==> src/rtl/disp_pkg.sv <==
// Shared constants and types for the 2-digit hex/direction 7-segment display.
package disp_pkg;

    localparam int unsigned SEG_W   = 7;
    localparam int unsigned AN_W    = 2;
    localparam int unsigned HEX_W   = 4;
    localparam int unsigned BLINK_W = 8;

    localparam logic [SEG_W-1:0] SEG_OFF = 7'h00;
    localparam logic [SEG_W-1:0] SEG_U   = 7'h3E;
    localparam logic [SEG_W-1:0] SEG_D   = 7'h5E;

    localparam logic [AN_W-1:0] AN_DIG0 = 2'b10;
    localparam logic [AN_W-1:0] AN_DIG1 = 2'b01;
    localparam logic [AN_W-1:0] AN_NONE = 2'b11;

    // Segment patterns {g,f,e,d,c,b,a} for hex digits 0..F
    localparam logic [SEG_W-1:0] HEX_SEG [16] = '{
        7'h3F, 7'h06, 7'h5B, 7'h4F, 7'h66, 7'h6D, 7'h7D, 7'h07,
        7'h7F, 7'h6F, 7'h77, 7'h7C, 7'h39, 7'h5E, 7'h79, 7'h71
    };

    typedef enum logic {
        BLANK   = 1'b0,
        VISIBLE = 1'b1
    } blink_state_t;

    typedef struct packed {
        logic [SEG_W-1:0] seg;
        logic [AN_W-1:0]  an;
        logic             sat;
    } disp_out_t;

endpackage

==> src/rtl/hex_7seg_decode.sv <==
// Combinational 4-bit hex value to 7-segment pattern lookup.
module hex_7seg_decode
    import disp_pkg::*;
(
    input  logic [HEX_W-1:0] value,
    output logic [SEG_W-1:0] seg_c
);

    always_comb begin
        seg_c = HEX_SEG[value];
    end

endmodule

==> src/rtl/display_hex_7seg.sv <==
// Two-digit multiplexed 7-segment driver for the hex up/down counter.
// Optional digit-0 blink on saturation is enabled by defining DISP_BLINK_EN.
module display_hex_7seg
    import disp_pkg::*;
#(
    parameter int unsigned SCAN_DIV  = 4,
    parameter int unsigned BLINK_DIV = 8
) (
    input  logic             clk,
    input  logic             rst_n,
    input  logic [HEX_W-1:0] q,
    input  logic             dir,
    output logic [SEG_W-1:0] seg,
    output logic [AN_W-1:0]  an,
    output logic             sat
);

    localparam int unsigned SCAN_W = (SCAN_DIV > 2) ? $clog2(SCAN_DIV) : 1;
    localparam logic [SCAN_W-1:0] SCAN_LAST = SCAN_W'(SCAN_DIV - 1);

    if (SCAN_DIV < 2 || SCAN_DIV > 65535 || BLINK_DIV < 1 || BLINK_DIV > 255) begin : g_bad_param
        $error("display_hex_7seg: SCAN_DIV or BLINK_DIV out of range");
    end

    logic [HEX_W-1:0]  q_r;
    logic              dir_r;
    logic [SCAN_W-1:0] scan_cnt;
    logic              digit_sel;
    logic              scan_tick_c;
    logic              sat_c;
    logic              digit0_vis_c;
    logic [SEG_W-1:0]  hex_seg_c;
    disp_out_t         out_c;

    // Stage 1: capture counter value and direction
    always_ff @(posedge clk) begin
        if (!rst_n) begin
            q_r   <= '0;
            dir_r <= 1'b0;
        end else begin
            q_r   <= q;
            dir_r <= dir;
        end
    end

    assign sat_c       = (!dir_r && (q_r == 4'hF)) || (dir_r && (q_r == 4'h0));
    assign scan_tick_c = (scan_cnt == SCAN_LAST);

    // Digit scan timing
    always_ff @(posedge clk) begin
        if (!rst_n) begin
            scan_cnt  <= '0;
            digit_sel <= 1'b0;
        end else begin
            scan_cnt  <= scan_tick_c ? '0 : scan_cnt + SCAN_W'(1);
            digit_sel <= digit_sel ^ scan_tick_c;
        end
    end

`ifdef DISP_BLINK_EN
    localparam logic [BLINK_W-1:0] BLINK_LAST = BLINK_W'(BLINK_DIV - 1);

    blink_state_t       blink_vis;
    blink_state_t       blink_vis_nx;
    logic [BLINK_W-1:0] blink_cnt;
    logic [BLINK_W-1:0] blink_cnt_nx;

    always_ff @(posedge clk) begin
        if (!rst_n) begin
            blink_vis <= VISIBLE;
            blink_cnt <= '0;
        end else begin
            blink_vis <= blink_vis_nx;
            blink_cnt <= blink_cnt_nx;
        end
    end

    // Blink phase only advances while saturated; any exit snaps back to VISIBLE
    always_comb begin
        blink_vis_nx = blink_vis;
        blink_cnt_nx = blink_cnt;
        if (!sat_c) begin
            blink_vis_nx = VISIBLE;
            blink_cnt_nx = '0;
        end else if (scan_tick_c) begin
            if (blink_cnt == BLINK_LAST) begin
                blink_cnt_nx = '0;
                case (blink_vis)
                    VISIBLE: blink_vis_nx = BLANK;
                    BLANK:   blink_vis_nx = VISIBLE;
                    default: blink_vis_nx = VISIBLE;
                endcase
            end else begin
                blink_cnt_nx = blink_cnt + BLINK_W'(1);
            end
        end
    end

    assign digit0_vis_c = (blink_vis == VISIBLE);
`else
    assign digit0_vis_c = 1'b1;
`endif

    hex_7seg_decode u_decode (
        .value (q_r),
        .seg_c (hex_seg_c)
    );

    // Stage 2: select the active digit's pattern
    always_comb begin
        out_c.seg = SEG_OFF;
        out_c.an  = AN_NONE;
        out_c.sat = sat_c;
        if (!digit_sel) begin
            out_c.an  = AN_DIG0;
            out_c.seg = digit0_vis_c ? hex_seg_c : SEG_OFF;
        end else begin
            out_c.an  = AN_DIG1;
            out_c.seg = dir_r ? SEG_D : SEG_U;
        end
    end

    always_ff @(posedge clk) begin
        if (!rst_n) begin
            seg <= SEG_OFF;
            an  <= AN_NONE;
            sat <= 1'b0;
        end else begin
            seg <= out_c.seg;
            an  <= out_c.an;
            sat <= out_c.sat;
        end
    end

endmodule

==> config.mk <==
export PLATFORM = ihp-sg13g2
export DESIGN_NAME = display_hex_7seg
export DESIGN_NICKNAME = d
export VERILOG_FILES = /design/src/rtl/disp_pkg.sv /design/src/rtl/hex_7seg_decode.sv /design/src/rtl/display_hex_7seg.sv
export SDC_FILE = /design/constraint.sdc
export NUM_CORES = 1
export LEC_CHECK = 0
export ABC_CLOCK_PERIOD_IN_PS = 800
export BUFFER_PORTS_ARGS = -buffer_cell sg13g2_buf_4
export CORE_AREA = 20 20 83 86
export CTS_BUF_LIST = sg13g2_buf_16
export CTS_CLUSTER_SIZE = 7
export DETAILED_ROUTE_END_ITERATION = 8
export DIE_AREA = 0 0 103 106
export GPL_TIMING_DRIVEN = 1
export PLACE_DENSITY = 0.66
export SKIP_LAST_GASP = 1
export SYNTH_ARGS = -nofsm -noshare
export SYNTH_HDL_FRONTEND = slang
export SYNTH_SLANG_ARGS = --single-unit
==> constraint.sdc <==
create_clock -name clk -period 0.8 [get_ports clk]
set_input_delay 0.16 -clock clk [delete_from_list [all_inputs] [get_ports clk]]
set_output_delay 0.16 -clock clk [all_outputs]
set_load 0.02 [all_outputs]
==> impl_results.md, run 1 <==
* Cell Pwr Density at between 1000 and 1500 nW/um2
* Area grow syn2layout at 43.1%
* Worst-Margin Slew at between 150 and 200 ps
* Pin count of the biggest net entering global routing at 9
* Crit path kind: flip-flop to flip-flop
* CTS root buf: buf_16
* Max cap viols at 0
* Outcome: finished, final reports clean
* Clock-pin slew on the worst setup and hold paths at about 20 ps
* Mapped cell area at roughly 1600 um2
* Global-route wire length before repair at 4.38 mm
* Fmax achieved at about 1300 MHz
* Tap Count at 0
* Fin crit share at 0.991
* VDD IR-drop max at 11.6 mV
* Worst Setup Start Kind: flip-flop
* Max_slew headroom at 0.940
* TritonRoute pass-1 iters at 4
* Via-to-Cell Ratio at a little over 5
* Io pins at 17
* Final Wtd Congestion at slightly below 0.5
* Synth warnings at 1
* Most frequent CP cell: buf_1
* Final setup violation count at 0
* Placed insts at between 100 and 150
* Residual DRC at 0
* Post-synthesis sequential area ratio at 0.542
* Final Slew Violations at 0
* Synth area leaders: dfrbpq_1, and2_1, buf_8
* #FFs+latches synth at 18
* Rows at 16
* Worst R2R Setup Slack at ~6.9 ps
* Global Route Usage Sum at 0.0381
* Distinct cells, synth at 25
* Fill cell count at between 150 and 200
* Req. time, crit path at approximately 800 ps
* Clock Latency Late Sink at 130 ps
* Final hold vios at 0
* Area leader, netlist: dfrbpq_1
* DIE AREA at approximately 11000 um2
* Crit path DAT at roughly 800 ps
* Crit path max-delay cell type: dfrbpq_2
* Cells after Synth at 84
* Crit path cell chain: buf_1, nor2b_2, buf_1, a22oi_1, a21oi_2, nor2b_1
* Die extent in y at 106 um
* CTS tree: built
* Vias in the first global route at roughly 700
* Clock tree buffer depth at 2
* Starting density of the core at 0.431
* Most common cell in the netlist: dfrbpq_1
* Setup crit end kind: flip-flop
* Via Count at about 700
* 1st-iter DRT viols at 56
* Total CTS buffers at 5
* Final Power at about 2.8 mW
* Avg Cell Area, Syn at 19.4 um2
* Wire per inst at 19.5 um
* ANT cells at 0
* Worst-path fanout max at 7
* Initial antenna violation count at 0
* Htree depth at 2
* Hold Path Class: primary input to flip-flop
* Most instantiated cells after synthesis: dfrbpq_1, and2_1, nand2_1, o21ai_1, nor2b_1
* Yosys top cell area share at 0.542
* Clk_skew at 0.819 ps
* CP peak stage delay at 200 ps
* Lkg Pwr at 110 nW
* Post-DP HPWL at between 2 and 2.5 mm
* Post-synth top flop: dfrbpq_1
* Fin nets at between 100 and 150
* Total global routing overflow at 0
* Routed WL at about 2.7 mm
* RSZ-0062 raised after global routing: true
* PortBufs at 16
* Tmin final at just under 800 ps
* Remaining antenna violation count after routing at 0
* Core Box Area at roughly 3800 um2
* Pins over their fanout limit at 0
* CTS Sinks at 18
* Final cell count without fillers at between 100 and 150
* Share of layout cells above drive strength 1 at 0.281
* Die W at roughly 100 um
[through the flow]
step            util  hold WS (ps)  setup TNS [ps]  cell area, um2  setup WS, ps
2_1_floorplan      -           245               0            1750          50.3
3_3_place_gp   0.528           262           -1.58            1990         -1.58
3_5_place_dp   0.528           270            -139            1990         -40.9
4_1_cts        0.596           175           -4.09            2250         -4.09
5_1_grt        0.616           176           -99.2            2330         -44.3
6_report       0.616           181               0            2330          6.93
[final timing paths]
check,end,depth (start not counted),start
min reg2reg,scan_cnt[0],1,scan_cnt[0]
max reg2reg,seg[1],6,q_r[0]
max,seg[1],6,q_r[0]
min,q_r[3],2,q[3]
[worst max-delay path, delay by kind of cell (launching register included)]
family | cells | cell delay (ps)
DFF | 1 | 200
AOI/OAI and AO/OA | 2 | 200
buffers and inverters | 2 | 160
and+or+nand+nor | 2 | 100
[layout by cell type, fill, tap and decap left out]
master    count
nor2_1        3
mux2_1        2
nor3_2        1
nor2b_2       4
xor2_1        1
dfrbpq_1     14
buf_1        15
o21ai_1       7
buf_16        5
a21oi_1       1
mux4_1        1
tiehi        18
xnor2_1       1
and2_1       11
nor2b_1       3
buf_4        17
inv_1         6
buf_8         3
a22oi_1       2
dfrbpq_2      4
nand2_1       7
nand2b_1      1
nand4_1       2
nor4_2        1
a221oi_1      1
nand2b_2      2
buf_2         1
nand3_1       2
nor3_1        2
a21oi_2       1
[cell type report]
type | instances | area, um2 | share of cell area
Sequential cell | 18 | 889 | 0.382
Multi-Input combinational cell | 56 | 611 | 0.263
Inverter | 4 | 21.8 | 0.00936
Tie cell | 18 | 131 | 0.0562
Timing Repair Buffer | 36 | 435 | 0.187
Clock inverter | 2 | 10.9 | 0.00468
Clock buffer | 5 | 227 | 0.0975
[per-layer routing]
metal | global-route usage | wire length [um] | up-vias
Metal4 | 0 | 178 | 0
Metal2 | 0.111 | 1520 | 296
Metal1 | - | - | 386
Metal3 | 0.0510 | 1020 | 24
Metal5 | 0 | 0 | -
[cell families after synthesis]
kind of cell / share of synthesized area
xor gates and xnor gates: 0.0179
AOI/OAI and AO/OA: 0.0725
DFF: 0.542
muxes: 0.0458
buffers and inverters: 0.0893
and+or+nand+nor: 0.228
other: 0.00446
[state kept, by name, summed over array words and instances, names as in the netlist]
name       count
digit_sel      1
sat            1
an             2
dir_r          1
scan_cnt       2
q_r            4
seg            7
[power breakdown]
group | internal (mW) | switching, mW
clock network | 0.915 | 0.291
logic | 0.135 | 0.113
registers | 1.28 | 0.0241
total | 2.33 | 0.427
[what timing repair did]
action | CTS | global route
resized for setup | 8 | 4
setup endpoints to repair | 7 | 7
setup buffers | 0 | 4
pin swaps | 3 | 4
hold buffers | 0 | 0
endpoints found under the hold margin | 0 | 0
Note: power is estimated with default switching activity, not from simulation.
==> inputs of run 2 (changes only) <==
--- a/config.mk
+++ b/config.mk
@@ -6,7 +6,7 @@
 export NUM_CORES = 1
 export LEC_CHECK = 0
 export ABC_CLOCK_PERIOD_IN_PS = 800
-export BUFFER_PORTS_ARGS = -buffer_cell sg13g2_buf_4
+export BUFFER_PORTS_ARGS = -buffer_cell sg13g2_buf_1
 export CORE_AREA = 20 20 83 86
 export CTS_BUF_LIST = sg13g2_buf_16
 export CTS_CLUSTER_SIZE = 7
@@ -14,6 +14,7 @@
 export DIE_AREA = 0 0 103 106
 export GPL_TIMING_DRIVEN = 1
 export PLACE_DENSITY = 0.66
+export RECOVER_POWER = 50
 export SKIP_LAST_GASP = 1
 export SYNTH_ARGS = -nofsm -noshare
 export SYNTH_HDL_FRONTEND = slang
==> run 2 against run 1 <==
  * Sequential power about the same
  * Core utilization decreased by 4.2 points
  * Maximum frequency increased by 3.4%
  * First-iteration DRC count decreased by 27%
  * Die area unchanged
  * Setup slack improved by 26 ps
  * Final area decreased by 6.9%
  * Hold slack got worse by 6.1 ps
  * Critical path depth decreased by 1
  * Global-route usage decreased by 0.39 points
==> impl_results.md, run 2 (synthesis results as in run 1) <==
* Outcome: finished, final reports clean (unchanged)
* Hold Path Class: primary input to flip-flop (unchanged)
* CTS root buf: buf_16 (unchanged)
* Final setup violation count at 0 (unchanged)
* Cell Area, Placed at 1870 um2 (was 1990 um2)
* Placed insts at 126 (was 128)
* Worst-Margin Slew at 142 ps (was 152 ps)
* VDD IR-drop max at 7.30 mV (was 11.6 mV)
* Metal4 Wirelength at 23 um (was 178 um)
* CTS tree: built (unchanged)
* Max cap viols at 0 (unchanged)
* Final hold vios at 0 (unchanged)
* Number of flip-flops in the largest register at 7 (unchanged)
* Share of layout cells above drive strength 1 at 0.147 (was 0.281)
* Die W at 103 um (unchanged)
* Commonest non-fill, non-tap cell in the layout: buf_1 (was tiehi)
* Via-to-Cell Ratio at 4.78 (was 5.08)
* Fin area at 2170 um2 (was 2330 um2)
* Crit path DAT at 790 ps (was 800 ps)
* Io pins at 17 (unchanged)
* WHS Path Cells at 2 (unchanged)
* Worst Setup Start Kind: flip-flop (unchanged)
* Core Box Area at 3770 um2 (unchanged)
* Rows at 16 (unchanged)
* Metal3 wire len at 994 um (was 1.02 mm)
* Fin crit share at 0.959 (was 0.991)
* Worst-path fanout max at 6 (was 7)
* Lkg Pwr at 113 nW (was 110 nW)
* Req. time, crit path at 820 ps (was 810 ps)
* Fill cell count at 212 (was 195)
* Total global routing overflow at 0 (unchanged)
* Cell Pwr Density at 1250 nW/um2 (was 1190 nW/um2)
* Remaining antenna violation count after routing at 0 (unchanged)
* Total CTS buffers at 5 (unchanged)
* Pin count of the biggest net entering global routing at 9 (unchanged)
* Register area at 889 um2 (unchanged)
* Area grow syn2layout at 33.3% (was 43.1%)
* 1st-iter DRT viols at 41 (was 56)
* Global Route Usage Sum at 0.0342 (was 0.0381)
* Clock tree buffer depth at 2 (unchanged)
* Crit path kind: flip-flop to flip-flop (unchanged)
* CTS Sinks at 18 (unchanged)
* Die extent in y at 106 um (unchanged)
* Hold_ws at 174 ps (was 181 ps)
* Leading cell types in the layout, fill and taps excluded: buf_1, tiehi, dfrbpq_1, and2_1 (was tiehi, buf_4, buf_1, dfrbpq_1, and2_1)
* Pins over their fanout limit at 0 (unchanged)
* DIE AREA at 10900 um2 (unchanged)
* RSZ-0062 raised after global routing: true (unchanged)
* Initial antenna violation count at 0 (unchanged)
* Via Count at 650 (was 706)
* Final Slew Violations at 0 (unchanged)
* Multi-input gate area at 595 um2 (was 611 um2)
* Final Power at 2.72 mW (was 2.76 mW)
* Wire per inst at 17.0 um (was 19.5 um)
* Largest Register: seg (unchanged)
* ANT cells at 0 (unchanged)
* Final cell count without fillers at 136 (was 139)
* Post-DP HPWL at 1.75 mm (was 2.03 mm)
* Clk_skew at 1.88 ps (was 0.819 ps)
* Residual DRC at 0 (unchanged)
* Clock Latency Late Sink at 130 ps (about the same)
* Global-route wire length before repair at 3.97 mm (was 4.38 mm)
* Max_slew headroom at 0.944 (was 0.940)
* Top Registers: seg (7), q_r (4) (unchanged)
* Routed WL at 2.31 mm (was 2.71 mm)
* TritonRoute pass-1 iters at 4 (unchanged)
* PortBufs at 16 (unchanged)
* Tap Count at 0 (unchanged)
* Fmax achieved at 1300 MHz (was 1260 MHz)
* Htree depth at 2 (unchanged)
* Fin nets at 143 (was 146)
* Final TNS setup at 0 ps (unchanged)
* Metal2 Wirelength at 1.29 mm (was 1.52 mm)
* Final Wtd Congestion at 0.493 (about the same)
* Starting density of the core at 0.431 (unchanged)
* R2R cell count at 5 (was 6)
* Clock-pin slew on the worst setup and hold paths at 20 ps (about the same)
* Setup crit end kind: flip-flop (unchanged)
* Tmin final at 767 ps (was 793 ps)
* Vias in the first global route at 680 (was 703)
-- run 2: metrics by stage --
stage / setup WS [ps] / util
3_3_place_gp: 15.0 / 0.497
2_1_floorplan: 50.3 / -
5_1_grt: -17.1 / 0.574
4_1_cts: -2.77 / 0.571
3_5_place_dp: -4.49 / 0.497
6_report: 32.8 / 0.574
-- run 2: final timing paths --
kind / from / end / slack, ps
worst max register to register: q_r[3] / seg[3] / 30
worst max-delay path: q_r[3] / seg[3] / 30
worst min register to register: scan_cnt[0] / scan_cnt[0] / 270
worst min-delay path: q[0] / q_r[0] / 170
-- run 2: where the power goes --
group | internal (mW) | switching (mW)
clock | 0.915 | 0.300
sequential | 1.28 | 0.0198
combinational | 0.0965 | 0.104
total | 2.29 | 0.424
-- run 2: final cells by class --
class,instances,area share
repair buffers,33,0.135
multi-input cells,56,0.275
inverters,4,0.0101
clock buffers,5,0.105
tie cells,18,0.0603
flip-flops and latches,18,0.410
clock inverters,2,0.00503
-- run 2: critical path: stages (launching register included) --
cell,delay [ps]
dfrbpq_2,210
buf_1,80
nor2b_2,70
mux4_1,180
nand2b_2,40
and2_1,70
-- run 2: per-layer routing --
layer	up-vias	global-route usage	share of wire
Metal1	381	-	-
Metal2	260	0.0883	0.56
Metal3	9	0.0537	0.43
Metal4	0	0	0.0099
Metal5	-	0	0
-- run 2: timing repair --
action	4_1_cts	5_1_grt
hold buffers	0	0
pin swaps	0	1
endpoints found under the setup margin	3	8
setup buffers	1	2
cloned	0	0
endpoints found under the hold margin	0	0
resized for setup	4	5
==> inputs of run 3 (changes only) <==
--- a/config.mk
+++ b/config.mk
@@ -5,7 +5,7 @@
 export SDC_FILE = /design/constraint.sdc
 export NUM_CORES = 1
 export LEC_CHECK = 0
-export ABC_CLOCK_PERIOD_IN_PS = 800
+export ABC_CLOCK_PERIOD_IN_PS = 850
 export BUFFER_PORTS_ARGS = -buffer_cell sg13g2_buf_1
 export CORE_AREA = 20 20 83 86
 export CTS_BUF_LIST = sg13g2_buf_16
@@ -13,8 +13,8 @@
 export DETAILED_ROUTE_END_ITERATION = 8
 export DIE_AREA = 0 0 103 106
 export GPL_TIMING_DRIVEN = 1
-export PLACE_DENSITY = 0.66
 export RECOVER_POWER = 50
+export SETUP_SLACK_MARGIN = 0.05
 export SKIP_LAST_GASP = 1
 export SYNTH_ARGS = -nofsm -noshare
 export SYNTH_HDL_FRONTEND = slang
==> constraint.sdc (replaced) <==
create_clock -name clk -period 0.85 [get_ports clk]
set_input_delay 0.17 -clock clk [delete_from_list [all_inputs] [get_ports clk]]
set_output_delay 0.17 -clock clk [all_outputs]
set_load 0.02 [all_outputs]
==> run 3 against run 2 <==
  * Clock power fell by 7%
  * Global-route usage increased by 0.22 points
  * Combinational power decreased by 2%
  * Via count up 5.4%
  * Total power decreased by 5.9%
  * First-iteration DRC count increased by 22%
  * Clock-buffer cell count is the same
  * Clock skew fell by 0.60 ps
  * Hold slack gained 12 ps
  * Sequential cell count is the same
  * Final area increased by 1.4%
  * Sequential share of layout area is 0.58 points lower
  * Largest cell class unchanged
  * Highest routed layer unchanged
==> impl_results.md, run 3 (synthesis results as in run 1) <==
* Req. time, crit path at 860 ps (was 820 ps)
* Fin nets at 145 (was 143)
* Metal3 wire len at 958 um (was 994 um)
* Lkg Pwr at 115 nW (was 113 nW)
* Total CTS buffers at 5 (unchanged)
* Tap Count at 0 (unchanged)
* Final setup violation count at 0 (unchanged)
* Outcome: finished, final reports clean (unchanged)
* Pre-CTS setup slack at 7.00 ps (was -4.49 ps)
* Vias in the first global route at 730 (was 680)
* Hold Path Class: primary input to flip-flop (unchanged)
* CTS root buf: buf_16 (unchanged)
* TritonRoute pass-1 iters at 4 (unchanged)
* Number of flip-flops in the largest register at 7 (unchanged)
* Setup crit end kind: flip-flop (unchanged)
* 1st-iter DRT viols at 50 (was 41)
* Metal2 Wirelength at 1.45 mm (was 1.29 mm)
* Top Registers: seg (7), q_r (4) (unchanged)
* Clock-pin slew on the worst setup and hold paths at 20 ps (about the same)
* Htree depth at 2 (unchanged)
* Die extent in y at 106 um (unchanged)
* CTS Sinks at 18 (unchanged)
* Max cap viols at 0 (unchanged)
* Final Wtd Congestion at 0.483 (was 0.493)
* Max_slew headroom at 0.946 (was 0.944)
* Final Power at 2.56 mW (was 2.72 mW)
* Worst-Margin Slew at 135 ps (was 142 ps)
* GR Util Metal2 at 0.102 (was 0.0883)
* Final hold vios at 0 (unchanged)
* CTS tree: built (unchanged)
* Final TNS setup at 0 ps (unchanged)
* Cell Pwr Density at 1160 nW/um2 (was 1250 nW/um2)
* Fin crit share at 0.962 (was 0.959)
* DIE AREA at 10900 um2 (unchanged)
* Clock tree buffer depth at 2 (unchanged)
* Remaining antenna violation count after routing at 0 (unchanged)
* PortBufs at 16 (unchanged)
* Metal4 global-route usage at 0 (unchanged)
* Global Route Usage Sum at 0.0364 (was 0.0342)
* Fmax achieved at 1220 MHz (was 1300 MHz)
* Largest Register: seg (unchanged)
* RSZ-0062 raised after global routing: true (unchanged)
* Rows at 16 (unchanged)
* Residual DRC at 0 (unchanged)
* Core Box Area at 3770 um2 (unchanged)
* Crit path max-delay cell type: dfrbpq_2 (unchanged)
* Largest delay share family, worst path: simple AND/OR/NAND/NOR gates (was flip-flops)
* Via-to-Cell Ratio at 4.96 (was 4.78)
* VDD IR-drop max at 4.54 mV (was 7.30 mV)
* Commonest non-fill, non-tap cell in the layout: buf_1 (unchanged)
* Pin count of the biggest net entering global routing at 9 (unchanged)
* Die W at 103 um (unchanged)
* Crit path kind: flip-flop to flip-flop (unchanged)
* Final Slew Violations at 0 (unchanged)
* Crit path DAT at 830 ps (was 790 ps)
* Area grow syn2layout at 35.2% (was 33.3%)
* Total global routing overflow at 0 (unchanged)
* Global-route wire length before repair at 4.22 mm (was 3.97 mm)
* Worst R2R Setup Slack at 30 ps (about the same)
* Final worst-path setup slack at 32.1 ps (was 32.8 ps)
* Buffers and inverters on the worst path at 1 (unchanged)
* Io pins at 17 (unchanged)
* Crit path cell chain: buf_2, nor4_2, nand2_1, o21ai_1, and2_1 (was buf_1, nor2b_2, mux4_1, nand2b_2, and2_1)
* Metal3 usage in global routing at 0.0517 (was 0.0537)
* Tmin final at 818 ps (was 767 ps)
* Clock Latency Late Sink at 130 ps (about the same)
* Leading cell types in the layout, fill and taps excluded: buf_1, tiehi, dfrbpq_1, and2_1 (unchanged)
* Pins over their fanout limit at 0 (unchanged)
* Starting density of the core at 0.431 (unchanged)
* ANT cells at 0 (unchanged)
* Share of layout cells above drive strength 1 at 0.188 (was 0.147)
* Metal4 Wirelength at 120 um (was 23 um)
* Worst-path fanout max at 6 (unchanged)
* Routed WL at 2.53 mm (was 2.31 mm)
* CP peak stage delay at 200 ps (was 210 ps)
* Via Count at 685 (was 650)
* Clk_skew at 1.28 ps (was 1.88 ps)
* Wire per inst at 18.3 um (was 17.0 um)
* Worst Setup Start Kind: flip-flop (unchanged)
* Initial antenna violation count at 0 (unchanged)
* Top Usage Layer GRT: Metal2 (unchanged)
==> run 3: cell types whose count changed in the layout (fill, tap and decap cells not counted) <==
cell / delta
buf_4: +1
buf_1: -4
buf_2: +5
==> run 3: report_power, final <==
part	switching (mW)	internal [mW]
sequential	0.0206	1.21
combinational	0.101	0.0960
clock	0.271	0.861
total	0.392	2.16
==> run 3: worst paths after layout <==
path | to | cells past startpoint | from
worst max-delay path | sat | 5 | q_r[1]
worst min-delay path | q_r[1] | 2 | q[1]
worst max register to register | sat | 5 | q_r[1]
worst min register to register | scan_cnt[0] | 1 | scan_cnt[0]
==> run 3: what timing repair did <==
action,4_1_cts,5_1_grt
hold buffers,0,0
gates resized for setup,8,10
setup buffers,6,0
setup endpoints to repair,5,8
pin swaps,4,5
==> run 3: per-stage QoR <==
stage	util	area, um2	cells	hold slack, ps
final	0.582	2200	138	186
after global routing	0.582	2200	138	179
after detailed placement	0.489	1850	125	265
after floorplan	-	1750	101	251
after global placement	0.489	1850	125	260
after CTS	0.572	2160	138	180
==> run 3: layout make-up <==
cell class	count	area, um2
Clock buffer	5	227
Clock inverter	2	10.9
Fill cell	198	1580
Inverter	4	21.8
Multi-Input combinational cell	56	595
Sequential cell	18	889
Tie cell	18	131
Timing Repair Buffer	35	323
==> run 3: per-layer routing <==
metal   part of all wire  vias up
Metal2              0.57      279
Metal4             0.047        0
Metal1                 -      387
Metal3              0.38       19
Metal5                 0        -
